$ cat config.mk
export PLATFORM = ihp-sg13g2
export DESIGN_NAME = pipe_frame_packer
export DESIGN_NICKNAME = d
export VERILOG_FILES = /design/src/rtl/pipe_frame_packer.sv
export SDC_FILE = /design/constraint.sdc
export NUM_CORES = 1
export LEC_CHECK = 0
export ABC_AREA = 0
export BUFFER_PORTS_ARGS = -buffer_cell sg13g2_buf_2
export CORE_MARGIN = 25
export CORE_UTILIZATION = 30
export DETAILED_ROUTE_END_ITERATION = 16
export PLACE_DENSITY = 0.59
export REMOVE_ABC_BUFFERS = 1
export SLEW_MARGIN = 20
export SYNTH_ARGS = -nofsm -noshare
export SYNTH_HDL_FRONTEND = slang
export SYNTH_SLANG_ARGS = --single-unit
$ cat constraint.sdc
create_clock -name okClk -period 12.24 [get_ports okClk]
set_clock_uncertainty 0.15 [all_clocks]
set_input_delay 1.836 -clock okClk [delete_from_list [all_inputs] [get_ports okClk]]
set_output_delay 1.836 -clock okClk [all_outputs]
set_load 0.005 [all_outputs]
$ cat src/rtl/pipe_frame_packer.sv
// Packs four 32-bit PipeIn words into 128-bit frames and queues them in a
// small FIFO; frames that find the FIFO full are dropped and counted.
module pipe_frame_packer #(
  parameter int FRAME_WORDS = 4,
  parameter int FIFO_DEPTH  = 4
) (
  input  logic                        okClk,
  input  logic                        rst,
  input  logic [31:0]                 pipe_in_data,
  input  logic                        pipe_in_valid,
  input  logic                        flush,
  input  logic                        clear_ovf,
  output logic [127:0]                frame_data,
  output logic                        frame_valid,
  input  logic                        frame_ready,
  output logic [$clog2(FIFO_DEPTH):0] fill_level,
  output logic                        overflow,
  output logic [15:0]                 drop_count
);
  localparam int AW = $clog2(FIFO_DEPTH);
  localparam int FW = AW + 1;
  localparam logic [FW-1:0] DEPTH_C  = FW'(FIFO_DEPTH);
  localparam logic [AW-1:0] PTR_ONE  = AW'(1);
  localparam logic [FW-1:0] CNT_ONE  = FW'(1);
  localparam logic [1:0]    LAST_IDX = 2'(FRAME_WORDS - 1);

  logic [1:0]   idx_q, idx_d;
  logic [95:0]  asm_q, asm_d;
  logic [AW-1:0] wr_ptr_q, wr_ptr_d, rd_ptr_q, rd_ptr_d;
  logic [FW-1:0] cnt_q, cnt_d;
  logic         ovf_q, ovf_d;
  logic [15:0]  drop_q, drop_d;
  logic [127:0] mem_q [FIFO_DEPTH];

  logic [127:0] frame_s;
  logic         push_s, pop_s, accept_s, drop_s;

  // A full FIFO still takes a frame when the head leaves in the same cycle.
  always_comb begin
    frame_s  = {asm_q, pipe_in_data};
    push_s   = pipe_in_valid && !flush && (idx_q == LAST_IDX);
    pop_s    = (cnt_q != {FW{1'b0}}) && frame_ready;
    accept_s = push_s && ((cnt_q < DEPTH_C) || pop_s);
    drop_s   = push_s && !accept_s;
  end

  always_comb begin
    idx_d = idx_q;
    asm_d = asm_q;
    if (flush) begin
      idx_d = 2'd0;
      asm_d = {96{1'b0}};
    end else if (pipe_in_valid) begin
      case (idx_q)
        2'd0:    asm_d[95:64] = pipe_in_data;
        2'd1:    asm_d[63:32] = pipe_in_data;
        2'd2:    asm_d[31:0]  = pipe_in_data;
        default: asm_d        = {96{1'b0}};
      endcase
      idx_d = (idx_q == LAST_IDX) ? 2'd0 : idx_q + 2'd1;
    end else begin
      idx_d = idx_q;
    end
  end

  always_comb begin
    wr_ptr_d = accept_s ? wr_ptr_q + PTR_ONE : wr_ptr_q;
    rd_ptr_d = pop_s ? rd_ptr_q + PTR_ONE : rd_ptr_q;
    case ({accept_s, pop_s})
      2'b10:   cnt_d = cnt_q + CNT_ONE;
      2'b01:   cnt_d = cnt_q - CNT_ONE;
      default: cnt_d = cnt_q;
    endcase
  end

  // A drop in the clearing cycle survives the clear as the first new drop.
  always_comb begin
    ovf_d  = ovf_q;
    drop_d = drop_q;
    if (clear_ovf) begin
      ovf_d  = drop_s;
      drop_d = drop_s ? 16'd1 : 16'd0;
    end else if (drop_s) begin
      ovf_d  = 1'b1;
      drop_d = (drop_q == 16'hFFFF) ? drop_q : drop_q + 16'd1;
    end else begin
      ovf_d  = ovf_q;
      drop_d = drop_q;
    end
  end

  always_ff @(posedge okClk or posedge rst) begin
    if (rst) begin
      idx_q    <= 2'd0;
      asm_q    <= {96{1'b0}};
      wr_ptr_q <= {AW{1'b0}};
      rd_ptr_q <= {AW{1'b0}};
      cnt_q    <= {FW{1'b0}};
      ovf_q    <= 1'b0;
      drop_q   <= 16'd0;
      for (int i = 0; i < FIFO_DEPTH; i++) begin
        mem_q[i] <= {128{1'b0}};
      end
    end else begin
      idx_q    <= idx_d;
      asm_q    <= asm_d;
      wr_ptr_q <= wr_ptr_d;
      rd_ptr_q <= rd_ptr_d;
      cnt_q    <= cnt_d;
      ovf_q    <= ovf_d;
      drop_q   <= drop_d;
      if (accept_s) begin
        mem_q[wr_ptr_q] <= frame_s;
      end
    end
  end

  // Outputs decode registered state only; the head is masked while empty.
  always_comb begin
    frame_valid = (cnt_q != {FW{1'b0}});
    fill_level  = cnt_q;
    frame_data  = frame_valid ? mem_q[rd_ptr_q] : {128{1'b0}};
    overflow    = ovf_q;
    drop_count  = drop_q;
  end
endmodule
Yosys cells after proc, flatten, opt, wreduce, memory -nomap -nowiden:

Cells that the tools add are included.
W data, S select, Z words.

* bitwise gates (word level): 2
* magnitude comparators: 4
* shift operators: 0
* reductions and logical operators: 21
* equal/unequal tests: 10
* multipliers: 0
* divide/modulo/power cells: 0
* mux-type cells: 22
* add/sub/neg operators: 6

Operators by type and width (number)
* $bwmux W512: 1
* $mux W128: 4
* $bmux W128 S2: 1
* $demux W128 S2: 1
* $mux W96: 2
* $pmux W32 S2: 3
* $mux W16: 3
* $add A16 B1 Y16 const B: 1
* $eq A16 B16 Y1 const B: 1
* $reduce_and A2 Y1: 4
* $add A2 B1 Y2 const B: 3
* $eq A2 B2 Y1 const B: 3
* $ge A3 B3 Y1 const B: 2
* $logic_and A1 B1 Y1: 6
* $mux W2: 3
* $ne A2 B1 Y1 const B: 3
* $not A2 Y3: 2
* $pmux W3 S2: 1
* $reduce_bool A2 Y1: 3
* $reduce_or A2 Y1: 3
* $eq A2 B1 Y1 const B: 2
* $add A3 B1 Y3 const B: 1
* $lt A3 B1 Y1 const B: 1
* $lt A3 B3 Y1 const B: 1
* 7 further kinds: 10

* memories: 0
* ROM bits: 0
* bits in latches: 0
* bits of input ports: 38
* register bits: 634
* output and inout bits: 149
* memory bits (writable): 0

Longest topological paths before layout:

Gate-level depths: netlist of the first run.

* depth in word-level cells: 8
* depth in mapped cells: 11
* gate-level depth less buffers: 5

Worst setup path after synthesis of the first run:

Ideal clock, no wire load.

* kind: input-to-reg
* from: input port flush
* to: register mem_q[404] in the netlist's numbering
* path slack: 9.092 ns
* library setup time: 0.122 ns
* stages: 11
* arrival time: 2.876 ns
* cell sequence: buf_8 -> nand2b_1 -> buf_4 -> or2_1 -> buf_4 -> nor3_2 -> nor2b_2 -> buf_8 -> buf_16 -> buf_16 -> mux2_1

* longest elaborated chain between the ends: 4

RTL lines
* start: declaration: RTL line 11 `input logic flush,`
* $logic_not A1 Y1: RTL line 41 `push_s = pipe_in_valid && !flush && (idx_q == LAST_IDX);`
* $logic_and A1 B1 Y1 (2 in series): RTL line 41
* $logic_and A1 B1 Y1: RTL line 43 `accept_s = push_s && ((cnt_q < DEPTH_C) || pop_s);`
* end signal: indexed assignment: RTL line 102 `mem_q[i] <= {128{1'b0}};`
* end signal: indexed assignment: RTL line 113 `mem_q[wr_ptr_q] <= frame_s;`
* end: declaration: RTL line 33 `logic [127:0] mem_q [FIFO_DEPTH];`

Every way passes these cells.
A chain may end at the register's enable or synchronous reset.

Worst setup path in the final report of the first run:

* from: register rd_ptr_q[0]
* to: output port frame_data[98]

* longest elaborated chain between the ends: 5

RTL lines
* start: declaration: RTL line 29 `logic [AW-1:0] wr_ptr_q, wr_ptr_d, rd_ptr_q, rd_ptr_d;`
* start signal: assignment: RTL line 97 `rd_ptr_q <= {AW{1'b0}};`
* start signal: assignment: RTL line 108 `rd_ptr_q <= rd_ptr_d;`
* $not A2 Y3 (implied by the code): RTL line 122 `frame_data = frame_valid ? mem_q[rd_ptr_q] : {128{1'b0}};`
* $bmux W128 S2: RTL line 122
* $mux W128 (implied by the code) (2 in series): RTL line 122
* $mux W128: RTL line 122
* end: declaration: RTL line 13 `output logic [127:0] frame_data,`

Every way passes these cells. The select of a mux whose other input is x is not followed.

==> summary.txt, run 1 <==
Clock tree
  • Reg clk slew, reported paths: about 20 ps
  • Hold Buf Count CTS: 0
  • Postcts setup bufs: 0
  • CTS tree: built
  • H-Tree Depth: 4
  • Clock tree sinks: about 630
  • Clock tree root driver cell: sg13g2_buf_16
  • Worst-case clock buffer depth: 3
  • Number of buffers created by CTS: a little under 100
  • Post-CTS Resized: 0
  • Clock Latency Late Sink: between 300 and 400 ps

Power
  • Maximum vdd ir drop: around 1.7 mV
  • Cell area power density: around 95 nW/um^2
  • Reported leakage power: around 7900 nW
  • Total power consumption of the routed design: ~5.5 mW

Worst setup path
  • Endpoint class of the critical path: output pin
  • Launching instance or port of the critical path: rd_ptr_q[0]$_DFFE_PP0P_
  • Largest driver fanout on the critical path: 8
  • Critical Setup Path Class: flip-flop to output pin
  • Destination of the critical timing path: frame_data[98]
  • Worst R2R End: mem_q[468]$_DFFE_PP0P_
  • Critical path required time: between 10000 and 15000 ps
  • Arrival @ worst endpoint: about 2900 ps
  • Worst reg2reg startpoint: idx_q[0]$_DFFE_PP0P_
  • Setup slack of the most critical reg-to-reg path: 9390 ps
  • Kind of start point of the critical path: flip-flop
  • Worst Reg-to-Reg Cells: 10

Timing
  • Hold violation count in the final report: 0
  • Setup WS post-layout: 7320 ps
  • TNS Setup: 0 ps
  • F_max: between 200 and 250 MHz
  • Final period demand of the worst path: ~5000 ps
  • Number of max-fanout violations in the final report: 1
  • Worst Tran Pin Value: between 600 and 700 ps
  • Fin crit share: between 40% and 50%
  • Unrepaired setup endpoints after global routing: no
  • Final Slew Violations: 0
  • Slew HR: 73.2%
  • Final-report setup violation count: 0

Yosys
  • Main area contributors after synthesis: sg13g2_dfrbpq_1, sg13g2_mux2_1, sg13g2_mux4_1
  • Compound-gate portion of the synthesized area: 2.01%
  • Top flip-flop cell by instance count after synthesis: sg13g2_dfrbpq_1
  • Post-synthesis cell count: 2040
  • Post-synth top area cell: sg13g2_dfrbpq_1
  • Share of the synthesized netlist area taken by xor and xnor gates: less than 1%
  • Count of unique library cells instantiated by Yosys: 33
  • Number of register bits inferred by synthesis: 634
  • Synthesized-area fraction occupied by and/or/nand/nor cells: between 5 and 6%
  • Top post-synthesis cells by count: sg13g2_dfrbpq_1, sg13g2_mux2_1, sg13g2_buf_1, sg13g2_and2_1, sg13g2_mux4_1
  • Synth Area per Inst: 26.3 sq um
  • Synth warnings: 1
  • Register area share after synthesis: 58.0%
  • Most frequently used cell type in the post-synthesis netlist: sg13g2_dfrbpq_1
  • Cell area after technology mapping: 53600 sq um
  • Share of synthesized area spent on multiplexers: between 20% and 30%
  • Top cell type's share of synthesized area: 58.0%
  • Combinational family with the most area after synthesis: multiplexers

Floorplan
  • Total I/O pin count: 187
  • Tap Count: 0
  • Starting density of the core: a little under a third
  • Core region area: about 180000 sq um
  • Die W: ~470 um
  • Floorplan row count: between 100 and 150
  • Height of the chip: between 400 and 500 um
  • Die footprint: 223000 sq um

Detailed routing
  • Total Metal4 wirelength after detailed routing: roughly 700 um
  • Average vias per placed instance: approximately 7.1
  • Iter 0 DRT Violations: about 780
  • Number of nets with antenna violations after detailed routing: 0
  • DRT Metal2 WL: 52200 um
  • Routed Wire Length: about 100000 um
  • Number of remaining DRC errors: 0
  • Number of vias in the routed layout: 16.4k
  • Detail-routed net length per standard cell: about 44 um
  • Highest metal layer with signal wires: Metal4
  • Metal3 Wirelength: 50100 um
  • Drt pass-1 iters: 4

Cells and area
  • Number of nets in the layout: about 2.4k
  • Antenna cell count: 0
  • Final instance count without filler cells: 2317
  • Share of post-route cells with drive strength above 1: between 10 and 15%
  • Synthesis-to-layout area growth: 7.67%

Place
  • Detailed-placement wirelength estimate: between 70000 and 80000 um
  • Setup Slack @ Placement: roughly 7600 ps
  • IO Port Bufs: between 150 and 200
  • Placed Cells: 2219
  • RePlAce Congestion: 0.507

GRT
  • Largest net degree at the start of global routing: 17
  • Antenna violations before repair: 0
  • Global-route usage over all layers: under 10%
  • First-pass GRT wire length: 153000 um
  • Via count of the first global-routing pass: approximately 19k
  • Global-route congestion overflow total: 0

Run
  • Number of max-cap violations: 0

Min path
  • Cells on Worst Hold Path: 2
  • Path class of the lowest-slack min-delay path: flip-flop to flip-flop

Status
  • Violations in the final reports: max-fanout violations
  • Result of the run: finished with violations
-- layer usage --
metal | GRT usage [%] | vias to the layer above
Metal1 | - | 8322
Metal2 | 13.5 | 7934
Metal3 | 10.5 | 127
Metal4 | 0.00372 | 0
Metal5 | 0 | -
-- worst max-delay path: stages (launching register included) --
cell	delay [ps]
sg13g2_dfrbpq_1	220
sg13g2_buf_1	240
sg13g2_buf_1	310
sg13g2_buf_1	320
sg13g2_buf_1	350
sg13g2_buf_1	370
sg13g2_buf_1	320
sg13g2_mux4_1	290
sg13g2_and2_1	100
sg13g2_buf_2	80
-- cell type report --
type	count	area, sq um
sequential	634	31100
timing repair buffer	465	3710
inverter	8	43.5
multi-input combinational	1112	18400
fill	10900	119000
clock buffer	98	4450
-- power breakdown --
group / internal [mW] / switching [mW] / total, mW
clock network: 1.16 / 0.616 / 1.79
logic: 0.446 / 0.247 / 0.693
registers: 2.95 / 0.0461 / 3.00
total: 4.56 / 0.908 / 5.47
-- flip-flops by register name, summed over array words and instances (netlist names) --
register and count:
mem_q 512, overflow 1, fill_level 3, asm_q 96, drop_count 16, wr_ptr_q 2
idx_q 2, rd_ptr_q 2
-- cells by family after synthesis --
family	after synthesis
AOI/OAI and AO/OA	118
muxes	643
xor gates and xnor gates	9
DFF	634
buffers and inverters	294
and+or+nand+nor	342
-- per-stage QoR --
| stage | hold WS [ps] | util (%) | cell area, sq um |
|---|---|---|---|
| final | 153 | 32.6 | 57700 |
| after global routing | 96.1 | 32.6 | 57700 |
| after CTS | 148 | 32.6 | 57700 |
| after detailed placement | 138 | 30.1 | 53200 |
| after global placement | 141 | 30.1 | 53200 |
| after floorplan | 127 | - | 49500 |
-- worst min-delay path by stage --
stage	start	end	slack (ps)
after floorplan	overflow$_DFFE_PP0P_	overflow$_DFFE_PP0P_	130
after global placement	overflow$_DFFE_PP0P_	overflow$_DFFE_PP0P_	140
after detailed placement	overflow$_DFFE_PP0P_	overflow$_DFFE_PP0P_	140
after CTS	overflow$_DFFE_PP0P_	overflow$_DFFE_PP0P_	150
after global routing	asm_q[30]$_DFFE_PP0P_	mem_q[62]$_DFFE_PP0P_	100
final	overflow$_DFFE_PP0P_	overflow$_DFFE_PP0P_	150
-- cells in the final DEF, fill, tap and decap left out, types with 2 or more instances in the layout --
cell type        netlist  layout
sg13g2_a21oi_1        12      12
sg13g2_and2_1        132     132
sg13g2_and3_1          5       5
sg13g2_and4_1          6       6
sg13g2_buf_1         206     279
sg13g2_buf_16         43      98
sg13g2_buf_2          11     186
sg13g2_dfrbpq_1      634     634
sg13g2_inv_1           8       8
sg13g2_mux2_1        515     515
sg13g2_mux4_1        128     128
sg13g2_nand2_1       105     105
sg13g2_nand2b_1       35      35
sg13g2_nand3_1        10      10
sg13g2_nand3b_1        2       2
sg13g2_nand4_1         6       6
sg13g2_nor2_1         14      14
sg13g2_nor2_2          2       2
sg13g2_nor2b_1         6       6
sg13g2_nor3_1         10      10
sg13g2_o21ai_1       105     105
sg13g2_or2_1           2       2
sg13g2_or3_1           2       2
sg13g2_xnor2_1         6       6
sg13g2_xor2_1          3       3
Note: power is estimated with default switching activity, not from simulation.
==> run 2, diff against run 1 <==
- PLACE_DENSITY: 0.59 -> 0.57
- clock period: 12.24 -> 5.05 ns (I/O delays scaled with it)
==> run 2 against run 1 <==
The run still ends with max-fanout violations unresolved; largest cell class unchanged; sequential share of layout area about the same; flip-flop and latch count unchanged; highest routed layer is now Metal5; final area about the same; clock power up 140%; routed wire length up 2.0%; die area unchanged; power up 140%; non-clock buffer count unchanged; clock-buffer cell count down 1; combinational power up 140%; critical path depth down 3.
==> summary.txt, run 2 (synthesized netlist as in run 1, its figures left out) <==
Cells and area
  • Reg with most FFs: mem_q
  • Max FFs per register: about 510
  • Leading cell types in the layout, fill and taps excluded: sg13g2_dfrbpq_1, sg13g2_mux2_1, sg13g2_buf_1, sg13g2_buf_2, sg13g2_and2_1
  • Share of post-route cells with drive strength above 1: approximately an eighth
  • Synthesis-to-layout area growth: 7.64%
  • Finished Core Util: 32.6%
  • Design Area, Final: just under 60000 sq um
  • Most common cell after layout, fill and taps aside: sg13g2_dfrbpq_1
  • Number of nets in the layout: between 2k and 2.5k
  • Antenna cell count: 0

Clock tree
  • CTS tree: built
  • Worst-case clock buffer depth: 3
  • Reg clk slew, reported paths: about 20 ps
  • Clock Latency Late Sink: about 350 ps
  • Hold Buf Count CTS: 0
  • Postcts setup bufs: 0
  • Clock tree root driver cell: sg13g2_buf_16
  • Clock tree sinks: about 630
  • Post-CTS Resized: 0
  • H-Tree Depth: 4
  • Number of buffers created by CTS: 97

Detailed routing
  • Iter 0 DRT Violations: about 840
  • Number of remaining DRC errors: 0
  • DRT Metal2 WL: ~54000 um
  • Average vias per placed instance: around 7.1
  • Drt pass-1 iters: 5
  • Total Metal4 wirelength after detailed routing: ~550 um
  • Routed Wire Length: roughly 110000 um
  • Detail-routed net length per standard cell: 45.3 um
  • Metal3 Wirelength: between 50000 and 60000 um
  • Number of vias in the routed layout: 16.5k
  • Number of nets with antenna violations after detailed routing: 0

Power
  • Maximum vdd ir drop: about 4.1 mV
  • Reported leakage power: between 7000 and 8000 nW
  • Sequential power share: about 55%
  • Clk network pwr share: between 30% and 40%
  • Cell area power density: approximately 230 nW/um^2
  • Net Switching: about 2.2 mW
  • Relative contribution of combinational cells to total power: about an eighth
  • Internal power component: about 11 mW
  • Net switching share of the total power: between 15 and 20%

GRT
  • Global-route usage over all layers: ~6%
  • Via count of the first global-routing pass: 18.8k
  • First-pass GRT wire length: 154000 um
  • Antenna violations before repair: 2
  • Global-route congestion overflow total: 0
  • Largest net degree at the start of global routing: 17

Worst setup path
  • Worst R2R End: mem_q[495]$_DFFE_PP0P_
  • Critical Setup Path Class: flip-flop to output pin
  • Worst Reg-to-Reg Cells: 8
  • Worst reg2reg startpoint: idx_q[0]$_DFFE_PP0P_
  • Kind of start point of the critical path: flip-flop
  • Setup slack of the most critical reg-to-reg path: 2610 ps
  • Largest driver fanout on the critical path: 8
  • Endpoint class of the critical path: output pin
  • Arrival @ worst endpoint: 2190 ps
  • Critical path required time: about 4100 ps

Place
  • IO Port Bufs: ~190
  • RePlAce Congestion: 0.500
  • Area of placed instances: around 53000 sq um
  • Detailed-placement wirelength estimate: about 80000 um

Timing
  • Slew HR: about three quarters
  • Final period demand of the worst path: 3100 ps
  • Final Slew Violations: 0
  • Final-report setup violation count: 0
  • TNS Setup: 0 ps
  • Unrepaired setup endpoints after global routing: no
  • F_max: between 300 and 400 MHz
  • Worst hold slack: around 160 ps
  • Number of max-fanout violations in the final report: 1
  • Hold violation count in the final report: 0
  • Fin crit share: 61.3%
  • Worst Tran Pin Value: 610 ps

Floorplan
  • Height of the chip: around 470 um
  • Floorplan row count: between 100 and 150
  • Die W: between 400 and 500 um
  • Total I/O pin count: approximately 190
  • Core region area: ~180000 sq um
  • Die footprint: between 200000 and 250000 sq um
  • Starting density of the core: 30.3%
  • Tap Count: 0

Status
  • Result of the run: finished with violations
  • Violations in the final reports: max-fanout violations

Min path
  • Path class of the lowest-slack min-delay path: flip-flop to flip-flop
  • Startpoint of the most critical hold path: mem_q[313]$_DFFE_PP0P_
  • Cells on Worst Hold Path: 1
  • Hold path endpoint: mem_q[313]$_DFFE_PP0P_

Run
  • Number of max-cap violations: 0
==> run 2: cell count changes in the layout (fill, tap and decap cells not counted) <==
cell,before,now
sg13g2_buf_1,279,271
sg13g2_buf_2,186,194
sg13g2_buf_16,98,97
sg13g2_inv_2,0,1
sg13g2_inv_4,0,1
==> run 2: cell type report <==
type,count,area [sq um]
inverter,8,43.5
clock buffer,97,4400
fill,10900,119000
sequential,634,31100
timing repair buffer,465,3730
multi-input combinational,1112,18400
clock inverter,2,18.1
==> run 2: metrics by stage <==
step / instances / worst slack, ps / power (mW)
after floorplan: 1754 / -6700 / 9.69
after global placement: 2219 / 1990 / 9.02
after detailed placement: 2219 / 1950 / 9.03
after CTS: 2318 / 1790 / 13.3
after global routing: 2318 / 1690 / 13.6
final: 2318 / 1950 / 13.2
==> run 2: power by group through the flow <==
stage               Combinational [mW]  Clock, mW  Sequential, mW
finish                            1.67       4.30            7.27
detailed placement                1.70          0            7.33
floorplan                         1.97          0            7.72
CTS                               1.70       4.34            7.27
global placement                  1.69          0            7.32
global route                      1.76       4.52            7.29
==> run 2: layer usage <==
layer / vias up / global-route usage (%) / part of all wire (%)
Metal3: 107 / 10.5 / 48
Metal4: 6 / 0.0613 / 0.52
Metal2: 8082 / 13.8 / 52
Metal5: - / 0 / 0.057
Metal1: 8326 / - / -
==> run 2: worst max path at each step <==
stage               slack, ps  cells after the start                      to               startpoint
finish                   1950                      6          frame_data[21]  rd_ptr_q[1]$_DFFE_PP0P_
global route             1690                      6          frame_data[97]  rd_ptr_q[0]$_DFFE_PP0P_
CTS                      1790                      6          frame_data[21]  rd_ptr_q[1]$_DFFE_PP0P_
detailed placement       1950                      9  mem_q[489]$_DFFE_PP0P_                    flush
global placement         1990                      9  mem_q[495]$_DFFE_PP0P_                    flush
floorplan               -6700                      1    asm_q[0]$_DFFE_PP0P_                      rst
==> run 2: worst max-delay path, cell delays in order (launching register included) <==
cell and delay, ps:
sg13g2_dfrbpq_1 330, sg13g2_buf_2 290, sg13g2_buf_1 350, sg13g2_buf_1 380, sg13g2_mux4_1 320, sg13g2_and2_1 90, sg13g2_buf_2 80
==> run 3, diff against run 2 <==
- ABC_AREA: 0 -> 1
- PLACE_DENSITY: 0.57 -> 0.59
- clock period: 5.05 -> 2.8 ns (I/O delays scaled with it)
==> run 3 against run 2 <==
The flow still finishes with violations (max-fanout violations); synthesized cell count rose by 63%; flip-flop and latch count did not move; largest power group unchanged; non-clock buffer count rose by 250; critical path type unchanged; die area fell by 1.7%; final cell count rose by 67%; setup slack worse by 1600 ps; critical path depth up 3; via count increased by 44%; clock-buffer cell count up 1; power increased by 110%; global-route usage increased by 0.70 points.
==> summary.txt, run 3 <==
Status
  • Result of the run: finished with violations
  • Violations in the final reports: max-fanout violations

Detailed routing
  • Detail-routed net length per standard cell: roughly 30 um
  • Iter 0 DRT Violations: ~1.1k
  • Average vias per placed instance: about 6
  • Number of vias in the routed layout: between 20k and 25k
  • Number of nets with antenna violations after detailed routing: 0
  • Drt pass-1 iters: 5
  • Number of remaining DRC errors: 0
  • Routed Wire Length: roughly 120000 um

Timing
  • Setup WS post-layout: 359 ps
  • Fin crit share: 87.2%
  • TNS Setup: 0 ps
  • Slew HR: between 60% and 70%
  • Number of max-fanout violations in the final report: 1
  • F_max: just over 400 MHz
  • Final-report setup violation count: 0
  • Hold violation count in the final report: 0
  • Unrepaired setup endpoints after global routing: no
  • Final Slew Violations: 0
  • Final period demand of the worst path: around 2400 ps
  • Worst Tran Pin Value: about 860 ps

Yosys
  • Most frequently used cell type in the post-synthesis netlist: sg13g2_o21ai_1
  • Count of unique library cells instantiated by Yosys: 25
  • Top cell type's share of synthesized area: between 50 and 60%
  • Synth warnings: 1
  • Synth Area per Inst: around 16 sq um
  • Top post-synthesis cells by count: sg13g2_o21ai_1, sg13g2_dfrbpq_1, sg13g2_nand2_1, sg13g2_inv_1, sg13g2_a21oi_1
  • Main area contributors after synthesis: sg13g2_dfrbpq_1, sg13g2_o21ai_1, sg13g2_nand2_1
  • Register area share after synthesis: 59.1%
  • Post-synth top area cell: sg13g2_dfrbpq_1
  • Post-synthesis cell count: 3323
  • Number of register bits inferred by synthesis: 634
  • Cell area after technology mapping: between 50000 and 60000 sq um
  • Top flip-flop cell by instance count after synthesis: sg13g2_dfrbpq_1

Worst setup path
  • Worst Reg-to-Reg Cells: 12
  • Critical Setup Path Class: flip-flop to output pin
  • Kind of start point of the critical path: flip-flop
  • Endpoint class of the critical path: output pin
  • Arrival @ worst endpoint: 1870 ps
  • Setup slack of the most critical reg-to-reg path: around 530 ps
  • Critical path required time: between 2000 and 2500 ps
  • Worst reg2reg startpoint: drop_count[1]$_DFFE_PP0P_
  • Worst R2R End: drop_count[7]$_DFFE_PP0P_
  • Largest driver fanout on the critical path: 8

Clock tree
  • Reg clk slew, reported paths: approximately 20 ps
  • Number of buffers created by CTS: 97
  • Worst-case clock buffer depth: 3
  • H-Tree Depth: 4
  • Clock Latency Late Sink: 350 ps
  • Clock tree sinks: approximately 630
  • Clock tree root driver cell: sg13g2_buf_16
  • CTS tree: built
  • Postcts setup bufs: 0

GRT
  • Global-route usage over all layers: about 6.7%
  • Antenna violations before repair: 0
  • Global-route congestion overflow total: 0
  • Via count of the first global-routing pass: about 24k
  • Largest net degree at the start of global routing: 17
  • First-pass GRT wire length: ~170000 um

Floorplan
  • Starting density of the core: ~30%
  • Tap Count: 0
  • Height of the chip: 468 um
  • Die W: ~470 um
  • Floorplan row count: 110
  • Die footprint: roughly 220000 sq um
  • Core region area: roughly 170000 sq um
  • Total I/O pin count: ~190

Cells and area
  • Share of post-route cells with drive strength above 1: a little under a tenth
  • Reg with most FFs: mem_q
  • Leading cell types in the layout, fill and taps excluded: sg13g2_o21ai_1, sg13g2_dfrbpq_1, sg13g2_nand2_1, sg13g2_buf_1, sg13g2_inv_1
  • Most common cell after layout, fill and taps aside: sg13g2_o21ai_1
  • Finished Core Util: 35.1%
  • Sequential Area: about 31000 sq um
  • Max FFs per register: between 500 and 600
  • FILL cells: ~11k
  • Number of nets in the layout: between 3k and 4k
  • Combined area of the multi-input logic cells: approximately 17000 sq um
  • Synthesis-to-layout area growth: 16.0%
  • Antenna cell count: 0

Min path
  • Path class of the lowest-slack min-delay path: primary input to flip-flop
  • Startpoint of the most critical hold path: pipe_in_data[5]
  • Cells on Worst Hold Path: 3
  • Hold path endpoint: mem_q[389]$_DFFE_PP0P_

Place
  • Detailed-placement wirelength estimate: 88400 um
  • RePlAce Congestion: 0.489
  • IO Port Bufs: 186
  • Setup Slack @ Placement: between 400 and 500 ps

Power
  • Cell area power density: around 460 nW/um^2
  • Maximum vdd ir drop: about 5.7 mV
  • Reported leakage power: 7350 nW

Run
  • Number of max-cap violations: 0
## run 3: cell types whose count changed after synthesis, moves of 34 or more
cell             previous run  this run
sg13g2_a21oi_1             12       388
sg13g2_and2_1             132         0
sg13g2_buf_16              43         0
sg13g2_inv_1                8       407
sg13g2_mux2_1             515         0
sg13g2_mux4_1             128         0
sg13g2_nand2_1            105       630
sg13g2_nand2b_1            35         1
sg13g2_nor2_1              14        56
sg13g2_o21ai_1            105       868
## run 3: stage by stage
stage	total power [mW]	cells	hold slack, ps	cell area, sq um
final	27.7	3878	106	60900
after global routing	29.1	3878	13.2	60900
after CTS	28.1	3865	3.03	60700
after detailed placement	20.2	3767	125	56300
after global placement	20.2	3767	121	56300
after floorplan	17.6	3065	118	50500
## run 3: worst max-delay path by stage
stage                            start                     to  slack [ps]  depth (start not counted)
3_5_place_dp             pipe_in_valid  asm_q[86]$_DFFE_PP0P_         440                          6
3_3_place_gp             pipe_in_valid  asm_q[86]$_DFFE_PP0P_         430                          6
6_report       rd_ptr_q[0]$_DFFE_PP0P_        frame_data[100]         360                          9
5_1_grt        rd_ptr_q[1]$_DFFE_PP0P_        frame_data[106]           9                          8
4_1_cts        rd_ptr_q[1]$_DFFE_PP0P_          frame_data[4]         270                          8
2_1_floorplan                      rst   asm_q[0]$_DFFE_PP0P_       -8610                          1
## run 3: cells by family after synthesis
group	synth area share, %
AO/OA/AOI/OAI	21.7
AND/OR/NAND/NOR	10.9
buffers and inverters	8.08
flip-flops	59.1
XOR/XNOR	0.221
## run 3: worst max-delay path: stages (launching register included)
cell	delay, ps
sg13g2_dfrbpq_1	170
sg13g2_inv_1	230
sg13g2_buf_8	180
sg13g2_buf_2	130
sg13g2_buf_2	150
sg13g2_buf_1	170
sg13g2_a21oi_1	110
sg13g2_o21ai_1	50
sg13g2_a21oi_1	190
sg13g2_buf_2	140
## run 3: timing repair
| action | in CTS | in global routing |
|---|---|---|
| resized for setup | 0 | 1 |
| hold buffers | 0 | 13 |
| endpoints found under the hold margin | 0 | 13 |
| setup endpoints to repair | 0 | 1 |
## run 3: per-layer routing
layer	part of all wire [%]	vias up	routed length [um]	global-route usage [%]
Metal1	-	12500	-	-
Metal2	50	11000	58400	15.1
Metal3	48	286	56300	11.9
Metal4	1.5	6	1810	0.0749
Metal5	0.018	-	21	0
## run 3: cell type report
| cell class | count | share of cell area [%] |
|---|---|---|
| Clock buffer | 98 | 7.30 |
| Inverter | 409 | 3.67 |
| Multi-Input combinational cell | 2022 | 28.3 |
| Sequential cell | 634 | 51.0 |
| Timing Repair Buffer | 715 | 9.76 |
## run 3: power breakdown
group	switching, mW	internal (mW)
combinational	3.87	2.20
sequential	0.217	13.6
clock	2.72	5.08
